`src/rtl/fetch_unit_pkg.sv`:
```
// Shared fetch-stage definitions: FSM state encodings and the
// default filler instruction word.
package fetch_unit_pkg;

  typedef enum logic [1:0] {
    ST_INIT = 2'd0,
    ST_RUN  = 2'd1,
    ST_DONE = 2'd2
  } fetch_state_e;

  localparam logic [15:0] NOP_WORD_DEF = 16'hFFFF;

endpackage

```
`src/rtl/fetch_unit_if_id_reg.sv`:
```
// IF/ID pipeline register: instruction, its pc and a valid flag.
// Ports: load_i capture, flush_i clear to NOP, kill_i drop valid, else hold.
module if_id_reg
  import fetch_unit_pkg::*;
#(
  parameter int          ADDR_W   = 32,
  parameter int          INST_W   = 16,
  parameter logic [15:0] NOP_WORD = NOP_WORD_DEF
) (
  input  logic              clk,
  input  logic              rst,
  input  logic              load_i,
  input  logic              flush_i,
  input  logic              kill_i,
  input  logic [INST_W-1:0] inst_i,
  input  logic [ADDR_W-1:0] pc_i,
  output logic [INST_W-1:0] inst_o,
  output logic [ADDR_W-1:0] pc_o,
  output logic              valid_o
);

  localparam logic [INST_W-1:0] NOP = INST_W'(NOP_WORD);

  logic [INST_W-1:0] inst_q;
  logic [ADDR_W-1:0] pc_q;
  logic              valid_q;

  always_ff @(posedge clk or posedge rst) begin
    if (rst) begin
      inst_q  <= NOP;
      pc_q    <= '0;
      valid_q <= 1'b0;
    end else if (flush_i) begin
      inst_q  <= NOP;
      valid_q <= 1'b0;
    end else if (load_i) begin
      inst_q  <= inst_i;
      pc_q    <= pc_i;
      // Filler words are captured but never presented as real work.
      valid_q <= (inst_i != NOP);
    end else if (kill_i) begin
      valid_q <= 1'b0;
    end
  end

  assign inst_o  = inst_q;
  assign pc_o    = pc_q;
  assign valid_o = valid_q;

endmodule

```
`src/rtl/fetch_unit.sv`:
```
// Instruction fetch stage: drives the memory word address, captures the
// returned word into IF/ID, handles stall, branch flush and end-of-program halt.
module fetch_unit
  import fetch_unit_pkg::*;
#(
  parameter int          ADDR_W   = 32,
  parameter int          INST_W   = 16,
  parameter int          PC_LAST  = 255,
  parameter logic [15:0] NOP_WORD = NOP_WORD_DEF
) (
  input  logic              clk,
  input  logic              rst,
  input  logic              i_stall,
  input  logic              i_branch_taken,
  input  logic [ADDR_W-1:0] i_branch_target,
  input  logic [INST_W-1:0] i_inst,
  output logic [ADDR_W-1:0] o_pc,
  output logic [INST_W-1:0] o_if_inst,
  output logic [ADDR_W-1:0] o_if_pc,
  output logic              o_if_valid,
  output logic              o_halted
);

  localparam logic [ADDR_W-1:0] LAST = ADDR_W'(PC_LAST);

  fetch_state_e      state_q;
  logic [ADDR_W-1:0] pc_q;
  logic              halted_q;

  logic              run;
  logic              flush;
  logic              load;
  logic              kill;

  // Branch beats stall; nothing reaches IF/ID outside RUN.
  assign run   = (state_q == ST_RUN);
  assign flush = run & i_branch_taken;
  assign load  = run & ~i_branch_taken & ~i_stall;
  assign kill  = (state_q == ST_DONE);

  always_ff @(posedge clk or posedge rst) begin
    if (rst) begin
      state_q  <= ST_INIT;
      pc_q     <= '0;
      halted_q <= 1'b0;
    end else begin
      unique case (state_q)
        ST_INIT: state_q <= ST_RUN;
        ST_RUN: begin
          if (i_branch_taken) begin
            pc_q <= i_branch_target;
          end else if (!i_stall) begin
            if (pc_q >= LAST) begin
              state_q  <= ST_DONE;
              halted_q <= 1'b1;
            end else begin
              pc_q <= pc_q + 1'b1;
            end
          end
        end
        ST_DONE: state_q <= ST_DONE;
        default: state_q <= ST_INIT;
      endcase
    end
  end

  if_id_reg #(
    .ADDR_W  (ADDR_W),
    .INST_W  (INST_W),
    .NOP_WORD(NOP_WORD)
  ) u_if_id (
    .clk    (clk),
    .rst    (rst),
    .load_i (load),
    .flush_i(flush),
    .kill_i (kill),
    .inst_i (i_inst),
    .pc_i   (pc_q),
    .inst_o (o_if_inst),
    .pc_o   (o_if_pc),
    .valid_o(o_if_valid)
  );

  assign o_pc     = pc_q;
  assign o_halted = halted_q;

endmodule

```
`config.mk`:
```
export PLATFORM = asap7
export DESIGN_NAME = fetch_unit
export DESIGN_NICKNAME = d
export VERILOG_FILES = /design/src/rtl/fetch_unit_pkg.sv /design/src/rtl/fetch_unit_if_id_reg.sv /design/src/rtl/fetch_unit.sv
export SDC_FILE = /design/constraint.sdc
export NUM_CORES = 1
export LEC_CHECK = 0
export ABC_AREA = 1
export BUFFER_PORTS_ARGS = -buffer_cell BUFx2_ASAP7_75t_R
export CAP_MARGIN = 20
export CORE_MARGIN = 0.5
export CORE_UTILIZATION = 30
export CORNER = BC
export CTS_CLUSTER_DIAMETER = 20
export DETAILED_ROUTE_END_ITERATION = 7
export SLEW_MARGIN = 10
export SYNTH_ARGS = -nofsm -noshare
export SYNTH_HDL_FRONTEND = slang
export SYNTH_SLANG_ARGS = --single-unit
```
`constraint.sdc`:
```
# times in ps, capacitances in fF
create_clock -name clk -period 330 [get_ports clk]
set_input_delay 0 -clock clk [delete_from_list [all_inputs] [get_ports clk]]
set_output_delay 0 -clock clk [all_outputs]
set_load 0.5 [all_outputs]
```
==> reports/qor_table.md, run 1 <==
| Stage | Quantity | This run |
|:---|:---|:---|
| status | Status | finished clean |
| route | Detailed Route WL | 1.781 mm |
| min path | Number of cells traversed by the worst hold path | 7 |
| synth | Count of yosys warnings during synthesis | 1 |
| synth | Post-synthesis share of cell area spent on full adders, half adders and majority gates | 0% |
| sta | Max Clock Skew | 4.621 ps |
| power | Internal power summed over all cells | 1209 uW |
| synth | Area fraction in compound gates after synthesis | 20.69% |
| sta | Fin crit period | 282.7 ps |
| synth | Leading area contributor after synthesis | DFFASRHQNx1 |
| power | Combinational power share | 48.1% |
| route | Routed wirelength normalized by instance count | 1.693 um |
| sta | Setup TNS | 0 ps |
| min path | Classification of the worst-slack hold path | in -> reg |
| min path | Terminating pin of the worst hold path | o_pc[3]$_DFFE_PP0P_ |
| final layout | Area of the multi-input gates | 34.55 um2 |
| final layout | Area overhead of the layout relative to synthesis | 39.32% |
| global routing | Via count of the first global-routing pass | 5907 |
| route | Drt via density | 5.848 |
| worst setup path | Capturing element type of the critical path | flop |
| min path | Hold Startpoint | i_branch_target[3] |
| worst setup path | Data required time at the worst endpoint | 367 ps |
| power | Flop pwr share | 39.1% |
| synth | Primary FF master, synth | DFFASRHQNx1 |
| placed design | Cell Area, Placed | 88.37 um2 |
| power | Pleak | 0.04820 uW |
| sta | Max Clock Freq | 3538 MHz |
| sta | Worst Tran Pin Value | 117.1 ps |
| worst setup path | RR Endpoint | o_pc[29]$_DFFE_PP0P_ |
| synth | Number of distinct library cells after synthesis | 26 |
| clock tree | TritonCTS sink count | 84 |
| worst setup path | Nature of the critical path startpoint | flop |
| synth | Fraction of registers with async set or reset after synthesis | 100.0% |
| sta | Setup WS post-layout | 47.34 ps |
| global routing | Total track usage | 8.067% |
| floorplanning | Die boundary width | 16.65 um |
| clock tree | Post-CTS setup-driven buffer insertion count | 0 |
| synth | Post-Synthesis Mean Instance Area | 0.1301 um2 |
| clock tree | CTS Buffer Depth | 2 |
| power | Sw power | 793.2 uW |
| sta | Total count of max-transition violations in the final report | 0 |
| synth | Largest family of logic cells by synthesized area | simple AND/OR/NAND/NOR gates |
| floorplanning | Number of ports placed on the die boundary | 134 |
| clock tree | Latest clock arrival within the worst-skew pair | 51 ps |
| worst setup path | FF-to-FF path depth | 10 |
| global routing | Global-route wire length before repair | 2.880 mm |
| job | Maximum Capacitance Violations | 0 |
| route | Drt initial violations | 90 |
| final layout | Area of all placed cells without fillers | 102.4 um2 |
| placed design | Half-perimeter wire length after detailed placement | 1.276 mm |
| worst setup path | Path type of the worst setup path | reg -> reg |
| clock tree | H-tree levels | 3 |
| clock tree | Post-CTS resize count | 0 |
| sta | Final-report hold violation count | 0 |
| power | Switching portion of total power | 39.62% |
| floorplanning | Die extent in y | 16.65 um |
| final layout | Total of fill cells in the finished design | 1270 |
| synth | Sequential fraction of the synthesis area | 43.32% |
| global routing | Total overflow reported by the global router | 0 |
| clock tree | Cell at the root of the clock tree | BUFx4 |
| clock tree | Number of hold buffers added after CTS | 159 |
| final layout | Proportion of layout cells with a drive suffix above 1 | 37.63% |
| sta | Max_slew headroom | 63.40% |
| final layout | Leading cell type in the layout, fill and taps excluded | BUFx2 |
| clock tree | CTS tree | built |
| floorplanning | Std cell rows | 57 |
| route | DRT antenna net count | 0 |
| final layout | Most frequent cells in the layout | BUFx2 (293), INVx1 (94), NOR2x1 (91) |
| final layout | Footprint of the flip-flops and latches | 31.84 um2 |
| final layout | Share of the core filled with cells | 42.63% |
| sta | RSZ-0062 raised after global routing | no |
| final layout | Count of inserted antenna diode cells | 0 |
| worst setup path | Arrival @ worst endpoint | 320 ps |
| synth | Number of cells produced by synthesis | 565 |
| floorplanning | Placeable core area | 240.2 um2 |
| synth | Post-synthesis share of cell area spent on xor and xnor gates | 1.746% |
| power | Worst voltage drop across the vdd grid | 4.402 mV |
| synth | Portion of synthesized cell area occupied by the leading cell type | 43.32% |
| floorplanning | Initial core utilization | 30.60% |
| sta | Period Utilization, post-route | 85.65% |
| sta | Count of final setup violators | 0 |
| worst setup path | Reg2Reg Setup Slack | 47 ps |
| route | Residual DRC | 0 |
| global routing | Maximum number of pins on one net before global-route repair | 51 |
| clock tree | Num CTS Buffers | 9 |
| synth | Top cells by area, synth | DFFASRHQNx1 (43%), NOR2x1 (11%), AO21x1 (11%) |
| synth | Fraction of the mapped netlist area in simple logic gates | 24.56% |
| sta | Final worst hold slack | 3.727 ps |
| synth | Post-synthesis instance area | 73.50 um2 |
| worst setup path | Top fanout value on the critical path | 22 |
| placed design | Place WS | 71.63 ps |
| power | Fraction of power consumed by the clock network | 12.7% |
| route | Vias | 6152 |
| power | Total power per unit cell area | 19550 nW/um2 |
| worst setup path | FF-to-FF Start | state_q[0]$_DFFE_PP0P_ |
| final layout | Layout net count | 985 |
| route | Count of TritonRoute iterations in the first routing pass | 4 |
| placed design | Last weighted congestion value of the routability-driven placer | 0.5474 |
| synth | Seq cells post-synth | 84 |
| placed design | Number of buffers inserted by port buffering | 133 |
| floorplanning | Floorplan die area | 277.3 um2 |
| clock tree | Clock transition at path regs | 23 ps |
-- per-stage QoR --
step / power, uW / cells
after global placement: 1668 / 876
after floorplan: 1418 / 648
after detailed placement: 1672 / 876
after global routing: 2088 / 1052
after CTS: 2011 / 1051
final: 2002 / 1052
-- how the worst max path moves through the flow --
stage,startpoint,endpoint,cells past startpoint
6_report,state_q[0]$_DFFE_PP0P_,o_pc[29]$_DFFE_PP0P_,10
3_5_place_dp,state_q[0]$_DFFE_PP0P_,o_pc[22]$_DFFE_PP0P_,9
2_1_floorplan,rst,u_if_id.inst_o[0]$_DFFE_PP1P_,1
5_1_grt,state_q[0]$_DFFE_PP0P_,o_pc[29]$_DFFE_PP0P_,10
3_3_place_gp,state_q[0]$_DFFE_PP0P_,o_pc[22]$_DFFE_PP0P_,9
4_1_cts,state_q[0]$_DFFE_PP0P_,o_pc[28]$_DFFE_PP0P_,10
-- synthesized netlist by cell type (6+ instances only) --
master	count
DFFASRHQNx1	84
INVx1	95
XOR2x2	8
BUFx2	22
OAI21x1	37
AO21x1	89
NOR2x1	91
AOI21x1	18
NAND3x1	11
AND3x1	15
NAND2x1	55
OA21x2	6
OR2x2	6
-- critical path, cell delays in order, from the launching register on --
cell,delay (ps)
DFFASRHQNx1,41
INVx1,18
AND3x1,22
BUFx3,25
NOR2x1,37
AOI21x1,20
BUFx3,40
OAI21x1,15
BUFx2,17
OAI21x1,8
BUFx2,14
-- routing by layer --
metal / track usage [%] / vias up / wire length [um]
M1: - / 2416 / -
M2: 18.69 / 3316 / 730
M3: 16.02 / 330 / 853
M4: 2.539 / 90 / 134
M5: 2.249 / 0 / 63
M6: 0 / 0 / 0
M7: 0 / - / 0
-- sequential cells by signal, indices dropped and copies added, names as in the netlist --
| signal | flops |
|---|---|
| o_halted | 1 |
| o_pc | 32 |
| state_q | 2 |
| u_if_id.inst_o | 16 |
| u_if_id.pc_o | 32 |
| u_if_id.valid_o | 1 |
-- kinds of logic (layout without fill, tap and decap cells) --
group	count (synthesis)	after routing
buffers and inverters	126	416
other	1	84
DFF	84	84
AOI/OAI and AO/OA	153	153
xor gates and xnor gates	8	8
and+or+nand+nor	193	193
-- power by group through the flow --
| stage | clock, uW | sequential (uW) | combinational [uW] |
|---|---|---|---|
| final | 255 | 783 | 964 |
| after global routing | 272 | 796 | 1020 |
| after CTS | 260 | 783 | 968 |
| after detailed placement | 0 | 794 | 877 |
| after global placement | 0 | 793 | 874 |
| after floorplan | 0 | 759 | 659 |
-- cell type report --
cell class,instances,area share (%)
Multi-Input combinational cell,354,33.75
Sequential cell,84,31.10
Timing Repair Buffer,302,21.69
Inverter,98,4.329
Tie cell,84,3.588
Tap cell,114,3.246
Clock inverter,6,1.239
Clock buffer,10,1.068
No activity file was read; power rests on OpenSTA's default activity.
==> run 2, diff against run 1 <==
--- a/config.mk
+++ b/config.mk
@@ -8,7 +8,7 @@
 export ABC_AREA = 1
 export BUFFER_PORTS_ARGS = -buffer_cell BUFx2_ASAP7_75t_R
 export CAP_MARGIN = 20
-export CORE_MARGIN = 0.5
+export CORE_MARGIN = 3
 export CORE_UTILIZATION = 30
 export CORNER = BC
 export CTS_CLUSTER_DIAMETER = 20
==> reports/qor_table.md, run 2 (same netlist as run 1, synthesis figures left out) <==
| Stage | Quantity | This run | Delta |
|:---|:---|:---|:---|
| placed design | Place WS | 65.36 ps | -6.278 ps |
| power | Combinational power share | 48.4% | +0.3 points |
| route | Routed wirelength normalized by instance count | 2.033 um | +20% |
| worst setup path | RR Endpoint | o_pc[29]$_DFFE_PP0P_ |  |
| sta | Total count of max-transition violations in the final report | 0 | unchanged |
| clock tree | CTS tree | built |  |
| min path | Hold Startpoint | i_branch_target[3] |  |
| min path | Terminating pin of the worst hold path | o_pc[3]$_DFFE_PP0P_ |  |
| power | Flop pwr share | 38.5% | -0.6 points |
| sta | Max Clock Freq | 3464 MHz | -2.1% |
| final layout | Post-route non-filler standard cell count | 1054 | +0.19% |
| final layout | Count of inserted antenna diode cells | 0 | unchanged |
| clock tree | Cell at the root of the clock tree | BUFx4 |  |
| clock tree | H-tree levels | 3 | unchanged |
| clock tree | Num CTS Buffers | 9 | unchanged |
| worst setup path | Top fanout value on the critical path | 29 | +32% |
| sta | Setup TNS | 0 ps | unchanged |
| clock tree | Latest clock arrival within the worst-skew pair | 51 ps | about the same |
| worst setup path | Cells traversed along the worst timing path | NOR2x2 -> NAND2x2 -> NOR2x2 -> NOR2x2 -> NAND2x2 -> AOI21x1 -> BUFx3 -> OAI21x1 -> BUFx2 -> OAI21x1 -> BUFx2 |  |
| worst setup path | Arrival @ worst endpoint | 326 ps | +6 ps |
| final layout | Proportion of layout cells with a drive suffix above 1 | 37.77% | +0.13 points |
| sta | Final-report hold violation count | 0 | unchanged |
| min path | Classification of the worst-slack hold path | in -> reg |  |
| sta | Count of final setup violators | 0 | unchanged |
| route | Count of TritonRoute iterations in the first routing pass | 2 | -2 |
| floorplanning | Number of ports placed on the die boundary | 134 | unchanged |
| job | Maximum Capacitance Violations | 0 | unchanged |
| worst setup path | Slowest Stage Delay on Critical Path | 61 ps | +20 ps |
| sta | Max Clock Skew | 4.755 ps | +0.1336 ps |
| placed design | Number of buffers inserted by port buffering | 133 | unchanged |
| sta | Max_slew headroom | 47.76% | -16 points |
| placed design | Post-Place Cells | 876 | unchanged |
| final layout | Layout net count | 987 | +0.20% |
| placed design | Cell Area, Placed | 88.43 um2 | about the same |
| status | Status | finished clean |  |
| worst setup path | Reg2Reg Setup Slack | 41 ps | -6 ps |
| route | Residual DRC | 0 | unchanged |
| placed design | Half-perimeter wire length after detailed placement | 1.626 mm | +27% |
| power | Fraction of power consumed by the clock network | 13.1% | +0.4 points |
| route | Detailed Route WL | 2.143 mm | +20% |
| global routing | Maximum number of pins on one net before global-route repair | 45 | -12% |
| floorplanning | Die boundary width | 21.65 um | +30% |
| final layout | Area of all placed cells without fillers | 102.3 um2 | -0.11% |
| clock tree | TritonCTS sink count | 84 | unchanged |
| power | Switching portion of total power | 39.60% | about the same |
| power | Pleak | 0.04851 uW | +0.66% |
| global routing | Global-route wire length before repair | 3.218 mm | +12% |
| final layout | Total of fill cells in the finished design | 1297 | +2.1% |
| final layout | Footprint of the flip-flops and latches | 31.84 um2 | unchanged |
| sta | Period Utilization, post-route | 87.48% | +1.8 points |
| worst setup path | Capturing element type of the critical path | flop |  |
| final layout | Most frequent cells in the layout | BUFx2 (295), INVx1 (94), NOR2x1 (91) |  |
| worst setup path | Data required time at the worst endpoint | 367 ps | about the same |
| clock tree | CTS Buffer Depth | 2 | unchanged |
| sta | RSZ-0062 raised after global routing | no |  |
| sta | Setup WS post-layout | 41.30 ps | -6.040 ps |
| power | Sw power | 805.8 uW | +1.6% |
| route | Vias | 6217 | +1.1% |
| worst setup path | Path type of the worst setup path | reg -> reg |  |
| sta | Fin crit period | 288.7 ps | +6.040 ps |
| floorplanning | Initial core utilization | 30.60% | unchanged |
| worst setup path | FF-to-FF path depth | 11 | +1 |
| final layout | Area overhead of the layout relative to synthesis | 39.16% |  |
| route | Drt initial violations | 104 | +16% |
| worst setup path | FF-to-FF Start | o_pc[0]$_DFFE_PP0P_ |  |
| final layout | Leading cell type in the layout, fill and taps excluded | BUFx2 |  |
| clock tree | Clock transition at path regs | 24 ps | about the same |
| clock tree | Number of hold buffers added after CTS | 162 | +1.9% |
| floorplanning | Std cell rows | 57 | unchanged |
| route | Drt via density | 5.898 | +0.86% |
| route | DRT antenna net count | 0 | unchanged |
| sta | Worst Tran Pin Value | 167.2 ps | +50.03 ps |
| worst setup path | Nature of the critical path startpoint | flop |  |
| placed design | Last weighted congestion value of the routability-driven placer | 0.5281 | -3.5% |
| power | Worst voltage drop across the vdd grid | 4.235 mV | -3.8% |
| floorplanning | Die extent in y | 21.65 um | +30% |
| min path | Number of cells traversed by the worst hold path | 7 | unchanged |
| worst setup path | Critical path's slowest cell | DFFASRHQNx1 |  |
| floorplanning | Placeable core area | 240.2 um2 | unchanged |
| global routing | Total track usage | 5.510% | -2.6 points |
| clock tree | Post-CTS setup-driven buffer insertion count | 0 | unchanged |
| global routing | Via count of the first global-routing pass | 5896 | -0.19% |
| global routing | Total overflow reported by the global router | 0 | unchanged |
| final layout | Area of the multi-input gates | 34.55 um2 | unchanged |
| floorplanning | Floorplan die area | 468.8 um2 | +69% |
| power | Total power per unit cell area | 19900 nW/um2 | +1.8% |
| power | Internal power summed over all cells | 1229 uW | +1.7% |
| worst setup path | Most frequent CP cell | NOR2x2 |  |
| clock tree | Post-CTS resize count | 0 | unchanged |
-- run 2: cell count changes in the layout (fill, tap and decap cells not counted), sizes merged --
cell	delta
BUF	+3
CKINVDC	-2
INV	+1
-- run 2: area by class of cell --
| class | count | area share (%) |
|---|---|---|
| Tap cell | 114 | 3.250 |
| Tie cell | 84 | 3.592 |
| Sequential cell | 84 | 31.13 |
| Clock buffer | 11 | 1.297 |
| Inverter | 98 | 4.334 |
| Multi-Input combinational cell | 354 | 33.78 |
| Clock inverter | 5 | 0.6985 |
| Timing Repair Buffer | 304 | 21.91 |
-- run 2: how the worst max path moves through the flow --
| stage | start | endpoint | slack (ps) | cells after the start |
|---|---|---|---|---|
| 3_5_place_dp | o_pc[0]$_DFFE_PP0P_ | o_pc[22]$_DFFE_PP0P_ | 65 | 10 |
| 6_report | o_pc[0]$_DFFE_PP0P_ | o_pc[29]$_DFFE_PP0P_ | 41 | 11 |
| 2_1_floorplan | rst | u_if_id.inst_o[0]$_DFFE_PP1P_ | 92 | 1 |
| 3_3_place_gp | state_q[0]$_DFFE_PP0P_ | o_pc[26]$_DFFE_PP0P_ | 68 | 9 |
| 4_1_cts | o_pc[0]$_DFFE_PP0P_ | o_pc[27]$_DFFE_PP0P_ | 43 | 11 |
| 5_1_grt | o_pc[0]$_DFFE_PP0P_ | o_pc[27]$_DFFE_PP0P_ | 31 | 11 |
-- run 2: per-layer routing --
metal	up-vias	global-route usage (%)	wire length (um)
M1	2420	-	-
M2	3398	11.06	766
M3	296	10.63	985
M4	103	3.111	252
M5	0	2.219	139
M6	0	0	0
M7	-	0	0
-- run 2: power by group through the flow --
stage | Sequential [uW] | Clock (uW) | Combinational (uW)
after floorplan | 759 | 0 | 659
after CTS | 784 | 271 | 1000
after detailed placement | 795 | 0 | 906
after global routing | 797 | 282 | 1050
final | 783 | 267 | 985
after global placement | 794 | 0 | 901
-- run 2: stage by stage --
step	hold WS, ps	power, uW	util, %
2_1_floorplan	3.357	1418	-
3_5_place_dp	17.56	1700	36.82
6_report	4.111	2035	42.58
3_3_place_gp	17.34	1695	36.82
4_1_cts	2.046	2056	42.58
5_1_grt	2.590	2132	42.58
-- run 2: worst max-delay path: cells and delay by family, from the launching register on --
kind	cells	cell delay [ps]
buffers and inverters	3	75
AND/OR/NAND/NOR	5	84
flip-flops	1	61
AO/OA/AOI/OAI	3	36
==> run 3, diff against run 2 <==
--- a/config.mk
+++ b/config.mk
@@ -13,6 +13,7 @@
 export CORNER = BC
 export CTS_CLUSTER_DIAMETER = 20
 export DETAILED_ROUTE_END_ITERATION = 7
+export HOLD_SLACK_MARGIN = 6.0
 export SLEW_MARGIN = 10
 export SYNTH_ARGS = -nofsm -noshare
 export SYNTH_HDL_FRONTEND = slang
==> reports/qor_table.md, run 3 (same netlist as run 1, synthesis figures left out) <==
| Stage | Quantity | This run | Delta |
|:---|:---|:---|:---|
| final layout | Leading cell type in the layout, fill and taps excluded | BUFx2 |  |
| sta | Worst Tran Pin Value | 168.5 ps | +1.367 ps |
| final layout | Area of the multi-input gates | 34.55 um2 | unchanged |
| clock tree | TritonCTS sink count | 84 | unchanged |
| global routing | Maximum number of pins on one net before global-route repair | 45 | unchanged |
| route | Detail Route M4 WL | 257 um | +2.0% |
| clock tree | Clock transition at path regs | 24 ps | about the same |
| job | Maximum Capacitance Violations | 0 | unchanged |
| power | Total power per unit cell area | 19820 nW/um2 | -0.38% |
| power | Worst voltage drop across the vdd grid | 4.343 mV | +2.6% |
| clock tree | CTS Buffer Depth | 2 | unchanged |
| clock tree | Latest clock arrival within the worst-skew pair | 51 ps | about the same |
| floorplanning | Initial core utilization | 30.60% | unchanged |
| final layout | Layout net count | 1004 | +1.7% |
| sta | Max_slew headroom | 47.33% | -0.43 points |
| power | Pleak | 0.04925 uW | +1.5% |
| global routing | Via count of the first global-routing pass | 5988 | +1.6% |
| global routing | Total track usage | 5.535% | +0.025 points |
| clock tree | Post-CTS resize count | 0 | unchanged |
| floorplanning | Die boundary width | 21.65 um | unchanged |
| placed design | Post-Place Cells | 876 | unchanged |
| sta | Max Clock Skew | 4.891 ps | +0.1363 ps |
| sta | Setup TNS | 0 ps | unchanged |
| clock tree | CTS tree | built |  |
| sta | Total count of max-transition violations in the final report | 0 | unchanged |
| final layout | Post-route non-filler standard cell count | 1071 | +1.6% |
| floorplanning | Placeable core area | 240.2 um2 | unchanged |
| route | Vias | 6324 | +1.7% |
| min path | Classification of the worst-slack hold path | in -> async |  |
| route | Detailed Route WL | 2.155 mm | +0.56% |
| clock tree | H-tree levels | 3 | unchanged |
| clock tree | Num CTS Buffers | 9 | unchanged |
| worst setup path | Nature of the critical path startpoint | flop |  |
| final layout | Area overhead of the layout relative to synthesis | 40.84% |  |
| final layout | Proportion of layout cells with a drive suffix above 1 | 38.87% | +1.1 points |
| floorplanning | Std cell rows | 57 | unchanged |
| floorplanning | Die extent in y | 21.65 um | unchanged |
| route | DRT antenna net count | 0 | unchanged |
| worst setup path | Path type of the worst setup path | reg -> reg |  |
| sta | RSZ-0062 raised after global routing | no |  |
| sta | Max Clock Freq | 3462 MHz | about the same |
| final layout | Total of fill cells in the finished design | 1297 | unchanged |
| route | Count of TritonRoute iterations in the first routing pass | 3 | +1 |
| route | Drt via density | 5.905 | +0.11% |
| route | Drt initial violations | 118 | +13% |
| final layout | Most frequent cells in the layout | BUFx2 (312), INVx1 (94), NOR2x1 (91) |  |
| worst setup path | Top fanout value on the critical path | 29 | unchanged |
| route | M2 layer wirelength in the final routing | 765 um | -0.13% |
| sta | Final-report hold violation count | 0 | unchanged |
| floorplanning | Number of ports placed on the die boundary | 134 | unchanged |
| placed design | Cell Area, Placed | 88.43 um2 | unchanged |
| route | M3 routed wirelength | 995 um | +1.0% |
| route | Routed wirelength normalized by instance count | 2.012 um | -1.0% |
| worst setup path | Data required time at the worst endpoint | 367 ps | about the same |
| placed design | Half-perimeter wire length after detailed placement | 1.626 mm | unchanged |
| sta | Count of final setup violators | 0 | unchanged |
| worst setup path | Arrival @ worst endpoint | 326 ps | about the same |
| route | Residual DRC | 0 | unchanged |
| global routing | Total overflow reported by the global router | 0 | unchanged |
| final layout | Footprint of the flip-flops and latches | 31.84 um2 | unchanged |
| placed design | Last weighted congestion value of the routability-driven placer | 0.5281 | unchanged |
| status | Status | finished clean |  |
| clock tree | Cell at the root of the clock tree | BUFx4 |  |
| final layout | Area of all placed cells without fillers | 103.5 um2 | +1.2% |
| power | Total power of the final layout | 2052 uW | +0.82% |
| global routing | Global-route wire length before repair | 3.234 mm | +0.50% |
| placed design | Number of buffers inserted by port buffering | 133 | unchanged |
| floorplanning | Floorplan die area | 468.8 um2 | unchanged |
| final layout | Count of inserted antenna diode cells | 0 | unchanged |
| sta | Period Utilization, post-route | 87.54% | about the same |
| worst setup path | Capturing element type of the critical path | flop |  |
| sta | Fin crit period | 288.9 ps | +0.1717 ps |
-- run 3: final timing paths --
kind | start | endpoint | slack [ps] | cells after the start
hold / removal | rst | u_if_id.valid_o$_DFFE_PP0P_ | 8 | 4
max in group asynchronous | rst | u_if_id.pc_o[5]$_DFFE_PP0P_ | 240 | 5
setup reg to reg | o_pc[0]$_DFFE_PP0P_ | o_pc[29]$_DFFE_PP0P_ | 41 | 11
min in group clk | i_branch_taken | o_pc[12]$_DFFE_PP0P_ | 10 | 5
setup / recovery | o_pc[0]$_DFFE_PP0P_ | o_pc[29]$_DFFE_PP0P_ | 41 | 11
hold reg to reg | o_halted$_DFFE_PP0P_ | o_halted$_DFFE_PP0P_ | 47 | 2
-- run 3: final cells by class --
type,count,share of cell area [%]
clock buffers,11,1.282
clock inverters,5,0.6901
flip-flops and latches,84,30.76
well taps,114,3.211
multi-input cells,354,33.38
repair buffers,321,22.85
tie cells,84,3.549
inverters,98,4.282
-- run 3: stage by stage --
stage	util (%)	worst slack, ps	hold slack (ps)
after floorplan	-	92.42	3.357
after global placement	36.82	68.49	17.34
after detailed placement	36.82	65.36	17.56
after CTS	43.10	43.22	5.858
after global routing	43.10	31.05	6.911
final	43.10	41.13	8.451
-- run 3: where the power goes --
part           switching, uW  internal [uW]  leakage [uW]  total (uW)
registers                174            609       0.00977         783
clock network            155            111       0.00146         266
logic                    480            523        0.0380        1000
total                    809           1240        0.0493        2050
-- run 3: per-layer routing --
| metal | GRT usage, % | part of all wire, % |
|---|---|---|
| M2 | 10.97 | 35 |
| M3 | 10.80 | 46 |
| M4 | 3.128 | 12 |
| M5 | 2.219 | 6.4 |
| M6 | 0 | 0 |
| M7 | 0 | 0 |
-- run 3: what timing repair did --
action                    4_1_cts  5_1_grt
hold buffers                  179        0
setup buffers                   0        0
hold endpoints to repair       97        0
-- run 3: worst max-delay path, stage by stage (launching register included) --
cell and delay, ps:
DFFASRHQNx1 61, NOR2x2 20, NAND2x2 18, NOR2x2 23, NOR2x2 13, NAND2x2 10
AOI21x1 12, BUFx3 46, OAI21x1 16, BUFx2 18, OAI21x1 9, BUFx2 14
